## config.mk

```make
export PLATFORM = ihp-sg13g2
export DESIGN_NAME = gumnut_alu_ctrl
export DESIGN_NICKNAME = d
export VERILOG_FILES = /design/src/rtl/gumnut_alu_ctrl.sv
export SDC_FILE = /design/constraint.sdc
export NUM_CORES = 1
export LEC_CHECK = 0
export BUFFER_PORTS_ARGS = -buffer_cell sg13g2_buf_4
export CORE_UTILIZATION = 30
export DETAILED_ROUTE_END_ITERATION = 10
export HOLD_SLACK_MARGIN = 0.1
export SLEW_MARGIN = 5
export SYNTH_ARGS = -nofsm -noshare
export SYNTH_HDL_FRONTEND = slang
export SYNTH_SLANG_ARGS = --single-unit
```

## constraint.sdc

```tcl
create_clock -name clk_i -period 2.5 [get_ports clk_i]
set_input_delay 0.375 -clock clk_i [delete_from_list [all_inputs] [get_ports clk_i]]
set_output_delay 0.375 -clock clk_i [all_outputs]
set_load 0.005 [all_outputs]
```

## src/rtl/gumnut_alu_ctrl.sv

```systemverilog
// gumnut_alu_ctrl
// Sequencing controller between the Gumnut decode/execute stage and the
// 8-bit ALU. Accepts one op per req handshake, drives the ALU, holds the
// carry/zero condition codes and returns the result on a rsp handshake.
//
// Ports:
//   clk_i, rst_i (async, active high)
//   req_valid_i / req_ready_o, op_i[3:0], rs_i[7:0], op2_i[7:0], count_i[2:0]
//   rsp_valid_o / rsp_ready_i, res_o[7:0], err_o
//   cc_carry_o, cc_zero_o          condition-code registers
//   alu_op_o, alu_rs_o, alu_op2_o, alu_count_o, alu_carry_o  -> ALU
//   alu_res_i, alu_carry_i                                   <- ALU
//
// Config macro: ALU_CTRL_SHIFT_SEQ_EN
//   defined   - shifts (1000-1011) step the ALU one bit per EXEC cycle
//   undefined - shifts take one EXEC cycle with the full count
module gumnut_alu_ctrl (
  input  logic       clk_i,
  input  logic       rst_i,
  input  logic       req_valid_i,
  output logic       req_ready_o,
  input  logic [3:0] op_i,
  input  logic [7:0] rs_i,
  input  logic [7:0] op2_i,
  input  logic [2:0] count_i,
  output logic       rsp_valid_o,
  input  logic       rsp_ready_i,
  output logic [7:0] res_o,
  output logic       err_o,
  output logic       cc_carry_o,
  output logic       cc_zero_o,
  output logic [3:0] alu_op_o,
  output logic [7:0] alu_rs_o,
  output logic [7:0] alu_op2_o,
  output logic [2:0] alu_count_o,
  output logic       alu_carry_o,
  input  logic [7:0] alu_res_i,
  input  logic       alu_carry_i
);

  typedef enum logic [1:0] {S_IDLE, S_EXEC, S_DONE} state_t;

  state_t     r_state, w_next;
  logic [3:0] r_op;
  logic [7:0] r_rs;    // working register: latched rs, then partial shift result
  logic [7:0] r_op2;
  logic [2:0] r_cnt;   // remaining shift steps
  logic [7:0] r_res;
  logic       r_err;
  logic       r_carry;
  logic       r_zero;

  logic       w_is_shift;
  logic       w_illegal;
  logic       w_last;  // this EXEC cycle is the final one
  logic [3:0] w_alu_op;
  logic [7:0] w_alu_rs;
  logic [7:0] w_alu_op2;
  logic [2:0] w_alu_count;

  assign w_is_shift = (r_op[3:2] == 2'b10);
  assign w_illegal  = (r_op[3:2] == 2'b11);

`ifdef ALU_CTRL_SHIFT_SEQ_EN
  // Keep stepping while more than one single-bit step remains.
  assign w_last = !(w_is_shift && (r_cnt > 3'd1));
`else
  assign w_last = 1'b1;
`endif

  always_comb begin
    w_next      = r_state;
    w_alu_op    = 4'd0;
    w_alu_rs    = 8'd0;
    w_alu_op2   = 8'd0;
    w_alu_count = 3'd0;
    case (r_state)
      S_IDLE: if (req_valid_i) w_next = S_EXEC;
      S_EXEC: begin
        w_alu_op    = r_op;
        w_alu_rs    = r_rs;
        w_alu_op2   = r_op2;
        w_alu_count = r_cnt;
`ifdef ALU_CTRL_SHIFT_SEQ_EN
        if (w_is_shift && (r_cnt != 3'd0)) w_alu_count = 3'd1;
`endif
        if (w_last) w_next = S_DONE;
      end
      S_DONE: if (rsp_ready_i) w_next = S_IDLE;
      default: w_next = S_IDLE;
    endcase
  end

  always_ff @(posedge clk_i or posedge rst_i) begin
    if (rst_i) begin
      r_state <= S_IDLE;
      r_op    <= 4'd0;
      r_rs    <= 8'd0;
      r_op2   <= 8'd0;
      r_cnt   <= 3'd0;
      r_res   <= 8'd0;
      r_err   <= 1'b0;
      r_carry <= 1'b0;
      r_zero  <= 1'b0;
    end else begin
      r_state <= w_next;
      case (r_state)
        S_IDLE: if (req_valid_i) begin
          r_op  <= op_i;
          r_rs  <= rs_i;
          r_op2 <= op2_i;
          r_cnt <= count_i;
        end
        S_EXEC: begin
          if (!w_last) begin
            r_rs  <= alu_res_i;
            r_cnt <= r_cnt - 3'd1;
          end else if (w_illegal) begin
            r_res <= 8'd0;
            r_err <= 1'b1;
          end else if (w_is_shift && (r_cnt == 3'd0)) begin
            // Zero-count shift passes rs through; carry is left alone.
            r_res  <= r_rs;
            r_err  <= 1'b0;
            r_zero <= (r_rs == 8'd0);
          end else begin
            r_res   <= alu_res_i;
            r_err   <= 1'b0;
            r_carry <= alu_carry_i;
            r_zero  <= (alu_res_i == 8'd0);
          end
        end
        default: ;
      endcase
    end
  end

  assign req_ready_o = (r_state == S_IDLE);
  assign rsp_valid_o = (r_state == S_DONE);
  assign res_o       = r_res;
  assign err_o       = r_err;
  assign cc_carry_o  = r_carry;
  assign cc_zero_o   = r_zero;
  assign alu_op_o    = w_alu_op;
  assign alu_rs_o    = w_alu_rs;
  assign alu_op2_o   = w_alu_op2;
  assign alu_count_o = w_alu_count;
  assign alu_carry_o = r_carry;

endmodule

```

After elaboration in Yosys (flattened, before gate mapping). Index checks and enable logic that the tools add are counted. W data, S select, Z words.

Equality and inequality tests: 6. Mux-type cells: 11. Bitwise operators: 2. Reduce and logical (&&, ||, !) cells: 9.

Operators with widths (number): $mux W8 (4); $logic_not A8 Y1 (2); $eq A2 B2 Y1 const B (3); $pmux W2 S3 (1); $reduce_and A2 Y1 (3); $mux W2 (2); $mux W4 (1); $logic_not A3 Y1 (1); $mux W3 (1); $reduce_and A3 Y1 (1); $eq A2 B1 Y1 const B (1); $logic_not A2 Y1 (1); $mux W1 (2); $ne A2 B1 Y1 const B (1); $ne A2 B2 Y1 const B (1); $not A1 Y1 (2); $logic_and A1 B1 Y1 (1).

Register bits after elaboration: 36. Logic and storage cells: 37.

Longest topological paths before layout. Gate-level depths: netlist (run 1).

Depth in word-level cells: 4. Gate-level depth with buffers: 5.

Worst setup path before layout (run 1). No wires, ideal clock.

Path kind: flip-flop to output port. Start: reg r_state[0]. End: out alu_count_o[0]. Arrival: 0.615 ns. Setup slack: 1.510 ns. Stages on the path, launching flop included: 4. Cell sequence: dfrbpq_1 nor2b_1 buf_1 and2_1.

Cells in the longest elaborated chain, start to end: 2.

Ends and longest elaborated chain: start, declared (line 43) `state_t r_state, w_next;`; start signal, assigned (line 106) `r_state <= w_next;`; $eq A2 B1 Y1 (line 77) `case (r_state)`; $mux W3 (line 77); end, declared (line 35) `output logic [2:0] alu_count_o,`.

No other way between the ends.

Worst setup path in the final report (run 1).
Start: reg r_state[0]. End: out alu_rs_o[7].

Cells in the longest elaborated chain, start to end: 2.

Ends and longest elaborated chain: $eq A2 B1 Y1 (line 77); $mux W8 (line 77); end, declared (line 33) `output logic [7:0] alu_rs_o,`.

No other way between the ends.

==> results.toml, run 1 <==
[power]
power_density_nw_per_um2 = 526
p_seq_share_pct = 57.3
p_total_mw = 2.24
switching_share_pct = 21.1
pwr-share-comb_pct = 30.9
internal_power_mw = 1.76
switching_power_uw = 473
ir_worst_vdd_mv = 2.87
p_leak_nw = 383
p_clk_share_pct = 11.9

[setup_path]
path_buf_inv = 3
criticalPathCategory = "reg2out"
rrSetupSlack_ns = 1.38
crit_family = "buffers and inverters"
crit_path_end_kind = "output pin"
crit_top_cell = "buf_1"
critPathLaunch = "r_state[0]"
worstSetupEndpoint = "alu_rs_o[7]"
path_cells = "nor2b_1, buf_1, buf_1, and2_1, buf_4"
crit_cells = 5
crit_arrival_ns = 1.19
rr_endpoint = "res_o[5]"
cp_max_fo = 8
critPathMaxStageDelay_ns = 0.21
ff2ff_path_depth = 5
crit_path_start_kind = "flop"
crit_slowest_cell = "dfrbpq_1"
rr_startpoint = "r_op[2]"
worstPathRequired_ns = 2.12

[timing]
hold_ws_ns = 0.301
finalSetupTns_ns = 0
setup_viol = 0
worst_pin_slew_ns = 0.229
maxSlewViolCount = 0
fin_crit_sh_pct = 62.5
drv_fanout = 0
fin_crit_ns = 1.56
hold_violations = 0
rsz0062_at_grt = "false"
maxSlewHeadroom_pct = 90.9
worst_slack_ns = 0.939
final.setup_skew_ns = 0.00289
timing.fmax_mhz = 640

[yosys]
synth_top_cell_area_share_pct = 57.8
yosys.area.top_type = "dfrbpq_1"
postSynthCellCount = 139
synth.distinct_cells = 17
synth.avg_cell_area_sq_um = 22.0
synth.top_cells.by_area = "dfrbpq_1 58%, mux2_1 18%, and2_1 9.2%, a21o_1 3.3%, buf_4 1.9%"
synthesis.nets = 175
yosysSeqAreaShare_pct = 57.8
syn_area_sq_um = 3050
ys_seq_elements = 36
yosysWarnings = 1

[clocking]
cts_tree = "done"
cts_setup_buffers = 0
ctsHtreeMaxLevel = 3
hold_buffers = 0
cts_sinks = 36
clock_path_buffers = 2
cts_resized = 0
clock_latency_ns = 0.22
clockRootBuffer = "buf_4"
clk_pin_slew_ns = 0.04
cts-buffers-inserted = 9

[global_routing]
grt_pass1_vias = 1388
grt-ovfl-total = 0
globalRoutemetal3Util_pct = 7.92
antenna_found_initial = 0
grt_pass1_wl_microns = 9400
grt_max_degree = 9
busiest_layer = "Metal2"
grt_use_metal4_pct = 0
use_metal2_pct = 11.8
grt_util_all_layers_pct = 4.82

[hold_path]
hold_path.class = "reg2reg"
min-delay-start = "err_o"

[drt]
vias_per_cell = 5.21
drcViolationCount = 0
vias = 1198
ant_nets = 0
dr.first_iter.drc_count = 54
dr.pass1.iters = 3
totalWireLength_microns = 6170
wire_per_inst_microns = 26.8

[die]
die_area_sq_um = 18500
start_util_pct = 31.0
nWellTaps = 0
core_area_sq_um = 9860
io_pins = 73
die_w_microns = 136
rows = 26
fp.dieH_microns = 136

[placed_design]
gp_congestion = 0.510
io_buffers = 72
placedCellCount = 217
hpwl_microns = 5140
place_ws_ns = 1.16

[final_layout]
drive_gt1_share_pct = 36.5
nets = 264
finalNonFillerCells = 230
area_growth_pct = 39.2
diodes = 0

[run_status]
status = "complete, no violations"

[job]
maxCapViolations = 0
[how the worst min path moves through the flow]
stage | endpoint | slack, ns | cells after the start
2_1_floorplan | err_o | 0.27 | 2
3_3_place_gp | err_o | 0.29 | 2
3_5_place_dp | err_o | 0.29 | 2
4_1_cts | err_o | 0.30 | 2
5_1_grt | r_rs[0] | 0.32 | 2
6_report | err_o | 0.30 | 2
[stage by stage]
| step | utilization [%] | area [sq um] |
|---|---|---|
| after detailed placement | 41.6 | 4100 |
| final | 43.1 | 4250 |
| after floorplan | - | 3050 |
| after global placement | 41.6 | 4100 |
| after CTS | 43.1 | 4250 |
| after global routing | 43.1 | 4250 |
[power by group through the flow]
stage	registers [mW]	clock network, mW	logic [mW]
global placement	1.30	0	0.698
finish	1.28	0.265	0.690
floorplan	1.25	0	0.393
detailed placement	1.29	0	0.707
CTS	1.29	0.275	0.709
global route	1.31	0.298	0.761
[logic make-up (layout without fill, tap and decap cells)]
logic type	count (synthesis)	count (layout)	share of synthesized area [%]
AOI/OAI and AO/OA	11	11	4.22
buffers and inverters	11	102	3.92
DFF	36	36	57.8
muxes	33	33	19.7
and+or+nand+nor	48	48	14.4
[synth_stat cells]
cell type / instances
buf_1: 3
mux2_1: 31
mux2_2: 2
nand2_1: 4
inv_1: 3
nor2b_1: 2
a21o_1: 8
buf_4: 4
nor4_1: 4
a21oi_1: 3
buf_8: 1
dfrbpq_1: 36
nand2b_1: 3
nor2_1: 2
and2_1: 31
or4_1: 1
nand2_2: 1
[per-layer routing]
layer | up-vias | wire (microns) | part of all wire [%]
Metal1 | 680 | - | -
Metal2 | 516 | 3350 | 54
Metal3 | 2 | 2810 | 46
Metal4 | 0 | 8 | 0.13
Metal5 | - | 0 | 0
[flip-flops by register name, indices dropped and copies added, names as in the netlist]
signal,cells
r_op,4
res_o,8
r_rs,8
alu_carry_o,1
cc_zero_o,1
r_state,2
r_op2,8
r_cnt,3
err_o,1
[worst reg2reg max path, stage delays in order (launching register included)]
cell and delay (ns):
dfrbpq_1 0.20, nand2b_1 0.09, or4_1 0.22, buf_1 0.20, mux2_1 0.17, a21o_1 0.12
[cell type report]
type,instances,area [sq um]
fillers,599,5610
flip-flops and latches,36,1760
multi-input cells,92,1170
repair buffers,86,1150
clock buffers,9,131
clock inverters,4,21.8
inverters,3,16.3
[layout by cell type (no fill, tap or decap)]
cell | netlist | layout
mux2_2 | 2 | 2
dfrbpq_1 | 36 | 36
a21o_1 | 8 | 8
buf_1 | 3 | 14
nand2_2 | 1 | 1
nand2_1 | 4 | 4
mux2_1 | 31 | 31
nor4_1 | 4 | 4
nor2b_1 | 2 | 2
nand2b_1 | 3 | 3
or4_1 | 1 | 1
a21oi_1 | 3 | 3
buf_4 | 4 | 81
nor2_1 | 2 | 2
inv_1 | 3 | 7
and2_1 | 31 | 31
Power figures use the tool's default switching activity.
==> run 2: changes to the inputs <==
==> constraint.sdc (replaced) <==
create_clock -name clk_i -period 1.6 [get_ports clk_i]
set_input_delay 0.24 -clock clk_i [delete_from_list [all_inputs] [get_ports clk_i]]
set_output_delay 0.24 -clock clk_i [all_outputs]
set_load 0.005 [all_outputs]
==> run 2 against run 1 <==
- sequential share of layout area is the same
- clock skew about the same
- setup slack got worse by 0.76 ns
- total power up 57%
- via count is 3.0% lower
- hold slack got worse by 0.098 ns
- sequential power is 56% higher
- first-iteration DRC count shrank 15%
- cell area unchanged
- critical path depth is 1 lower
- die area unchanged
- largest cell class unchanged
- highest routed layer is now Metal3
==> results.toml, run 2 (same netlist as run 1, synthesis figures left out) <==
[placed_design]
place_ws_ns = 0.390
gp_congestion = 0.509
hpwl_microns = 5070
io_buffers = 72
place_area_sq_um = 4100
placedCellCount = 217

[die]
start_util_pct = 31.0
die_area_sq_um = 18500
core_area_sq_um = 9860
fp.dieH_microns = 136
rows = 26
die_w_microns = 136
io_pins = 73
nWellTaps = 0

[timing]
timing.fmax_mhz = 703
final.setup_skew_ns = 0.00320
maxSlewHeadroom_pct = 86.7
fin_crit_ns = 1.42
setup_viol = 0
finalSetupTns_ns = 0
fin_crit_sh_pct = 88.9
worst_pin_slew_ns = 0.334
worst_slack_ns = 0.177
maxSlewViolCount = 0
rsz0062_at_grt = "false"
hold_violations = 0
drv_fanout = 0
hold_ws_ns = 0.204

[clocking]
cts_setup_buffers = 0
cts_sinks = 36
cts_resized = 0
cts-buffers-inserted = 9
clockRootBuffer = "buf_4"
clock_latency_ns = 0.22
cts_tree = "done"
clk_pin_slew_ns = 0.04
ctsHtreeMaxLevel = 3
hold_buffers = 0
clock_path_buffers = 2

[global_routing]
grt_pass1_vias = 1380
antenna_found_initial = 0
grt_util_all_layers_pct = 5.00
grt-ovfl-total = 0
grt_max_degree = 9
grt_pass1_wl_microns = 9520

[drt]
wire_per_inst_microns = 27.1
vias = 1162
wl_metal2_microns = 3300
totalWireLength_microns = 6230
dr.pass1.iters = 3
dr_wl_metal4_microns = 0
vias_per_cell = 5.05
dr.first_iter.drc_count = 46
ant_nets = 0
route.metal3.wl_microns = 2930
drcViolationCount = 0

[run_status]
status = "complete, no violations"

[final_layout]
diodes = 0
final_cell_mix = "81 x buf_4, 36 x dfrbpq_1, 31 x mux2_1, 31 x and2_1, 14 x buf_1"
register_area_sq_um = 1760
multi_input_area_sq_um = 1170
drive_gt1_share_pct = 36.5
nets = 264
fillCellCount = 613
design_area_sq_um = 4250
final_common_cell = "buf_4"
area_growth_pct = 39.2
finalNonFillerCells = 230
final_util_pct = 43.1

[setup_path]
crit_path_end_kind = "output pin"
criticalPathCategory = "reg2out"
crit_path_start_kind = "flop"
crit_slowest_cell = "nor2b_1"
critPathMaxStageDelay_ns = 0.32
path_cells = "nor2b_1, buf_1, and2_1, buf_4"
worstPathRequired_ns = 1.36
cp_max_fo = 7
crit_arrival_ns = 1.18

[power]
ir_worst_vdd_mv = 10.1
p_seq_share_pct = 57.0
internal_power_mw = 2.75
pwr-share-comb_pct = 30.8
power_density_nw_per_um2 = 825
p_total_mw = 3.50
p_leak_nw = 381
switching_share_pct = 21.4
switching_power_uw = 751
p_clk_share_pct = 12.2

[hold_path]
hold_path.class = "in2reg"

[job]
maxCapViolations = 0
==> run 2: cell counts in the layout (fill, tap and decap cells not counted) <==
No cell type changed its count.
==> run 2: final timing paths <==
kind	from	end	slack, ns	cells after the start
min in group asynchronous	rst_i	res_o[4]	0.39	2
setup reg to reg	r_op[2]	res_o[0]	0.50	5
hold / removal	rs_i[6]	r_rs[6]	0.20	2
max in group asynchronous	rst_i	res_o[5]	0.92	3
setup / recovery	r_state[0]	alu_rs_o[1]	0.18	4
hold reg to reg	err_o	err_o	0.30	2
==> run 2: layout make-up <==
type	instances	area share, %
Clock buffer	9	3.07
Clock inverter	4	0.512
Inverter	3	0.384
Multi-Input combinational cell	92	27.5
Sequential cell	36	41.5
Timing Repair Buffer	86	27.0
==> run 2: per-layer routing <==
layer   up-vias  track usage, %  part of all wire [%]
Metal1      680               -                     -
Metal3        0            8.10                    47
Metal4        0               0                     0
Metal5        -               0                     0
Metal2      482            12.4                    53
==> run 2: power groups by stage <==
stage / Combinational, mW / Sequential (mW) / Clock (mW)
final: 1.08 / 2.00 / 0.426
after global routing: 1.20 / 2.05 / 0.480
after floorplan: 0.614 / 1.95 / 0
after CTS: 1.11 / 2.01 / 0.436
after detailed placement: 1.11 / 2.02 / 0
after global placement: 1.10 / 2.02 / 0
==> run 2: critical path, delay by kind of cell (launching register included) <==
family	cells	cell delay, ns
simple gates	2	0.45
buf+inv	2	0.30
flops	1	0.21
==> run 3: changes to the inputs <==
--- a/config.mk
+++ b/config.mk
@@ -5,10 +5,12 @@
 export SDC_FILE = /design/constraint.sdc
 export NUM_CORES = 1
 export LEC_CHECK = 0
-export BUFFER_PORTS_ARGS = -buffer_cell sg13g2_buf_4
 export CORE_UTILIZATION = 30
 export DETAILED_ROUTE_END_ITERATION = 10
+export DONT_BUFFER_PORTS = 1
 export HOLD_SLACK_MARGIN = 0.1
+export REMOVE_ABC_BUFFERS = 1
+export SKIP_LAST_GASP = 1
 export SLEW_MARGIN = 5
 export SYNTH_ARGS = -nofsm -noshare
 export SYNTH_HDL_FRONTEND = slang
==> run 3 against run 2 <==
- critical path depth unchanged
- die area unchanged
- utilization down 11 points
- via count down 15%
- critical path type unchanged
- largest cell class unchanged
- largest power group unchanged
- highest routed layer is now Metal4
==> results.toml, run 3 (same netlist as run 1, synthesis figures left out) <==
[run_status]
status = "complete, no violations"

[clocking]
cts-buffers-inserted = 9
cts_resized = 0
cts_tree = "done"
clockRootBuffer = "buf_4"
clock_path_buffers = 2
cts_sinks = 36
clk_pin_slew_ns = 0.04
cts_setup_buffers = 0
hold_buffers = 0
clock_latency_ns = 0.23
ctsHtreeMaxLevel = 3

[final_layout]
final_cell_mix = "36 x dfrbpq_1, 31 x mux2_1, 31 x and2_1"
fillCellCount = 655
area_growth_pct = 5.05
register_area_sq_um = 1760
final_common_cell = "dfrbpq_1"
finalNonFillerCells = 158
diodes = 0
drive_gt1_share_pct = 8.86
multi_input_area_sq_um = 1170
nets = 192

[power]
p_seq_share_pct = 64.9
switching_share_pct = 22.1
pwr-share-comb_pct = 21.7
p_leak_nw = 427
internal_power_mw = 2.43
power_density_nw_per_um2 = 973
p_clk_share_pct = 13.4
p_total_mw = 3.12
switching_power_uw = 690
ir_worst_vdd_mv = 3.77

[global_routing]
grt_max_degree = 9
antenna_found_initial = 0
grt-ovfl-total = 0
grt_pass1_wl_microns = 8580
grt_util_all_layers_pct = 4.70
grt_pass1_vias = 1130

[timing]
worst_pin_slew_ns = 0.234
fin_crit_ns = 1.37
rsz0062_at_grt = "false"
hold_violations = 0
maxSlewHeadroom_pct = 90.7
timing.fmax_mhz = 728
fin_crit_sh_pct = 85.9
drv_fanout = 0
final.setup_skew_ns = 0.00498
finalSetupTns_ns = 0
setup_viol = 0
maxSlewViolCount = 0

[setup_path]
criticalPathCategory = "reg2out"
cp_max_fo = 8
worstPathRequired_ns = 1.36
crit_path_end_kind = "output pin"
rrSetupSlack_ns = 0.50
rr_endpoint = "res_o[5]"
crit_path_start_kind = "flop"
crit_arrival_ns = 1.13
ff2ff_path_depth = 5
rr_startpoint = "r_op[2]"

[hold_path]
hold_path.class = "in2reg"
holdPathEnd = "r_op2[0]"
min_delay_path_depth = 1
min-delay-start = "op2_i[0]"

[drt]
vias = 986
drcViolationCount = 0
wire_per_inst_microns = 37.3
dr.first_iter.drc_count = 43
vias_per_cell = 6.24
dr.pass1.iters = 4
ant_nets = 0
totalWireLength_microns = 5890

[placed_design]
io_buffers = 0
hpwl_microns = 4860
placedCellCount = 145
gp_congestion = 0.518

[die]
start_util_pct = 31.0
fp.dieH_microns = 136
die_area_sq_um = 18500
io_pins = 73
die_w_microns = 136
rows = 26
nWellTaps = 0
core_area_sq_um = 9860

[job]
maxCapViolations = 0
-- run 3: cell types whose count changed in the layout (fill, tap and decap cells not counted), sizes merged --
cell  delta
buf     -72
-- run 3: power groups by stage --
| stage | Combinational, mW | Clock, mW | Sequential (mW) |
|---|---|---|---|
| CTS | 0.691 | 0.435 | 2.05 |
| global route | 0.757 | 0.472 | 2.09 |
| finish | 0.677 | 0.417 | 2.03 |
| floorplan | 0.559 | 0 | 1.95 |
| detailed placement | 0.690 | 0 | 2.06 |
| global placement | 0.679 | 0 | 2.06 |
-- run 3: per-stage QoR --
| step | setup slack [ns] | instance area (sq um) | utilization [%] | hold WS (ns) |
|---|---|---|---|---|
| CTS | 0.204 | 3210 | 32.5 | 0.123 |
| floorplan | 0.527 | 2950 | - | 0.278 |
| detailed placement | 0.470 | 3060 | 31.0 | 0.309 |
| global route | 0.0718 | 3210 | 32.5 | 0.101 |
| finish | 0.226 | 3210 | 32.5 | 0.135 |
| global placement | 0.507 | 3060 | 31.0 | 0.306 |
-- run 3: worst max-delay path by stage --
stage	startpoint	end	slack, ns	cells after the start
2_1_floorplan	rst_i	alu_carry_o	0.53	1
3_3_place_gp	r_op[3]	res_o[1]	0.51	5
3_5_place_dp	r_state[0]	alu_count_o[0]	0.47	4
4_1_cts	r_state[0]	alu_count_o[0]	0.20	4
5_1_grt	r_state[0]	alu_rs_o[4]	0.07	4
6_report	r_state[0]	alu_rs_o[6]	0.23	4
-- run 3: critical path, stage by stage (launching register included) --
cell	delay (ns)
dfrbpq_1	0.21
nor2b_1	0.24
buf_1	0.16
buf_1	0.16
and2_1	0.13
-- run 3: layer usage --
layer	GRT usage [%]	wire, microns	vias to the layer above
Metal1	-	-	537
Metal2	11.6	3030	444
Metal3	7.69	2820	5
Metal4	0	39	0
Metal5	0	0	-
-- run 3: layout make-up --
type / count / share of cell area (%)
flip-flops and latches: 36 / 55.0
multi-input cells: 92 / 36.5
clock buffers: 9 / 4.07
repair buffers: 14 / 3.28
clock inverters: 4 / 0.679
inverters: 3 / 0.509
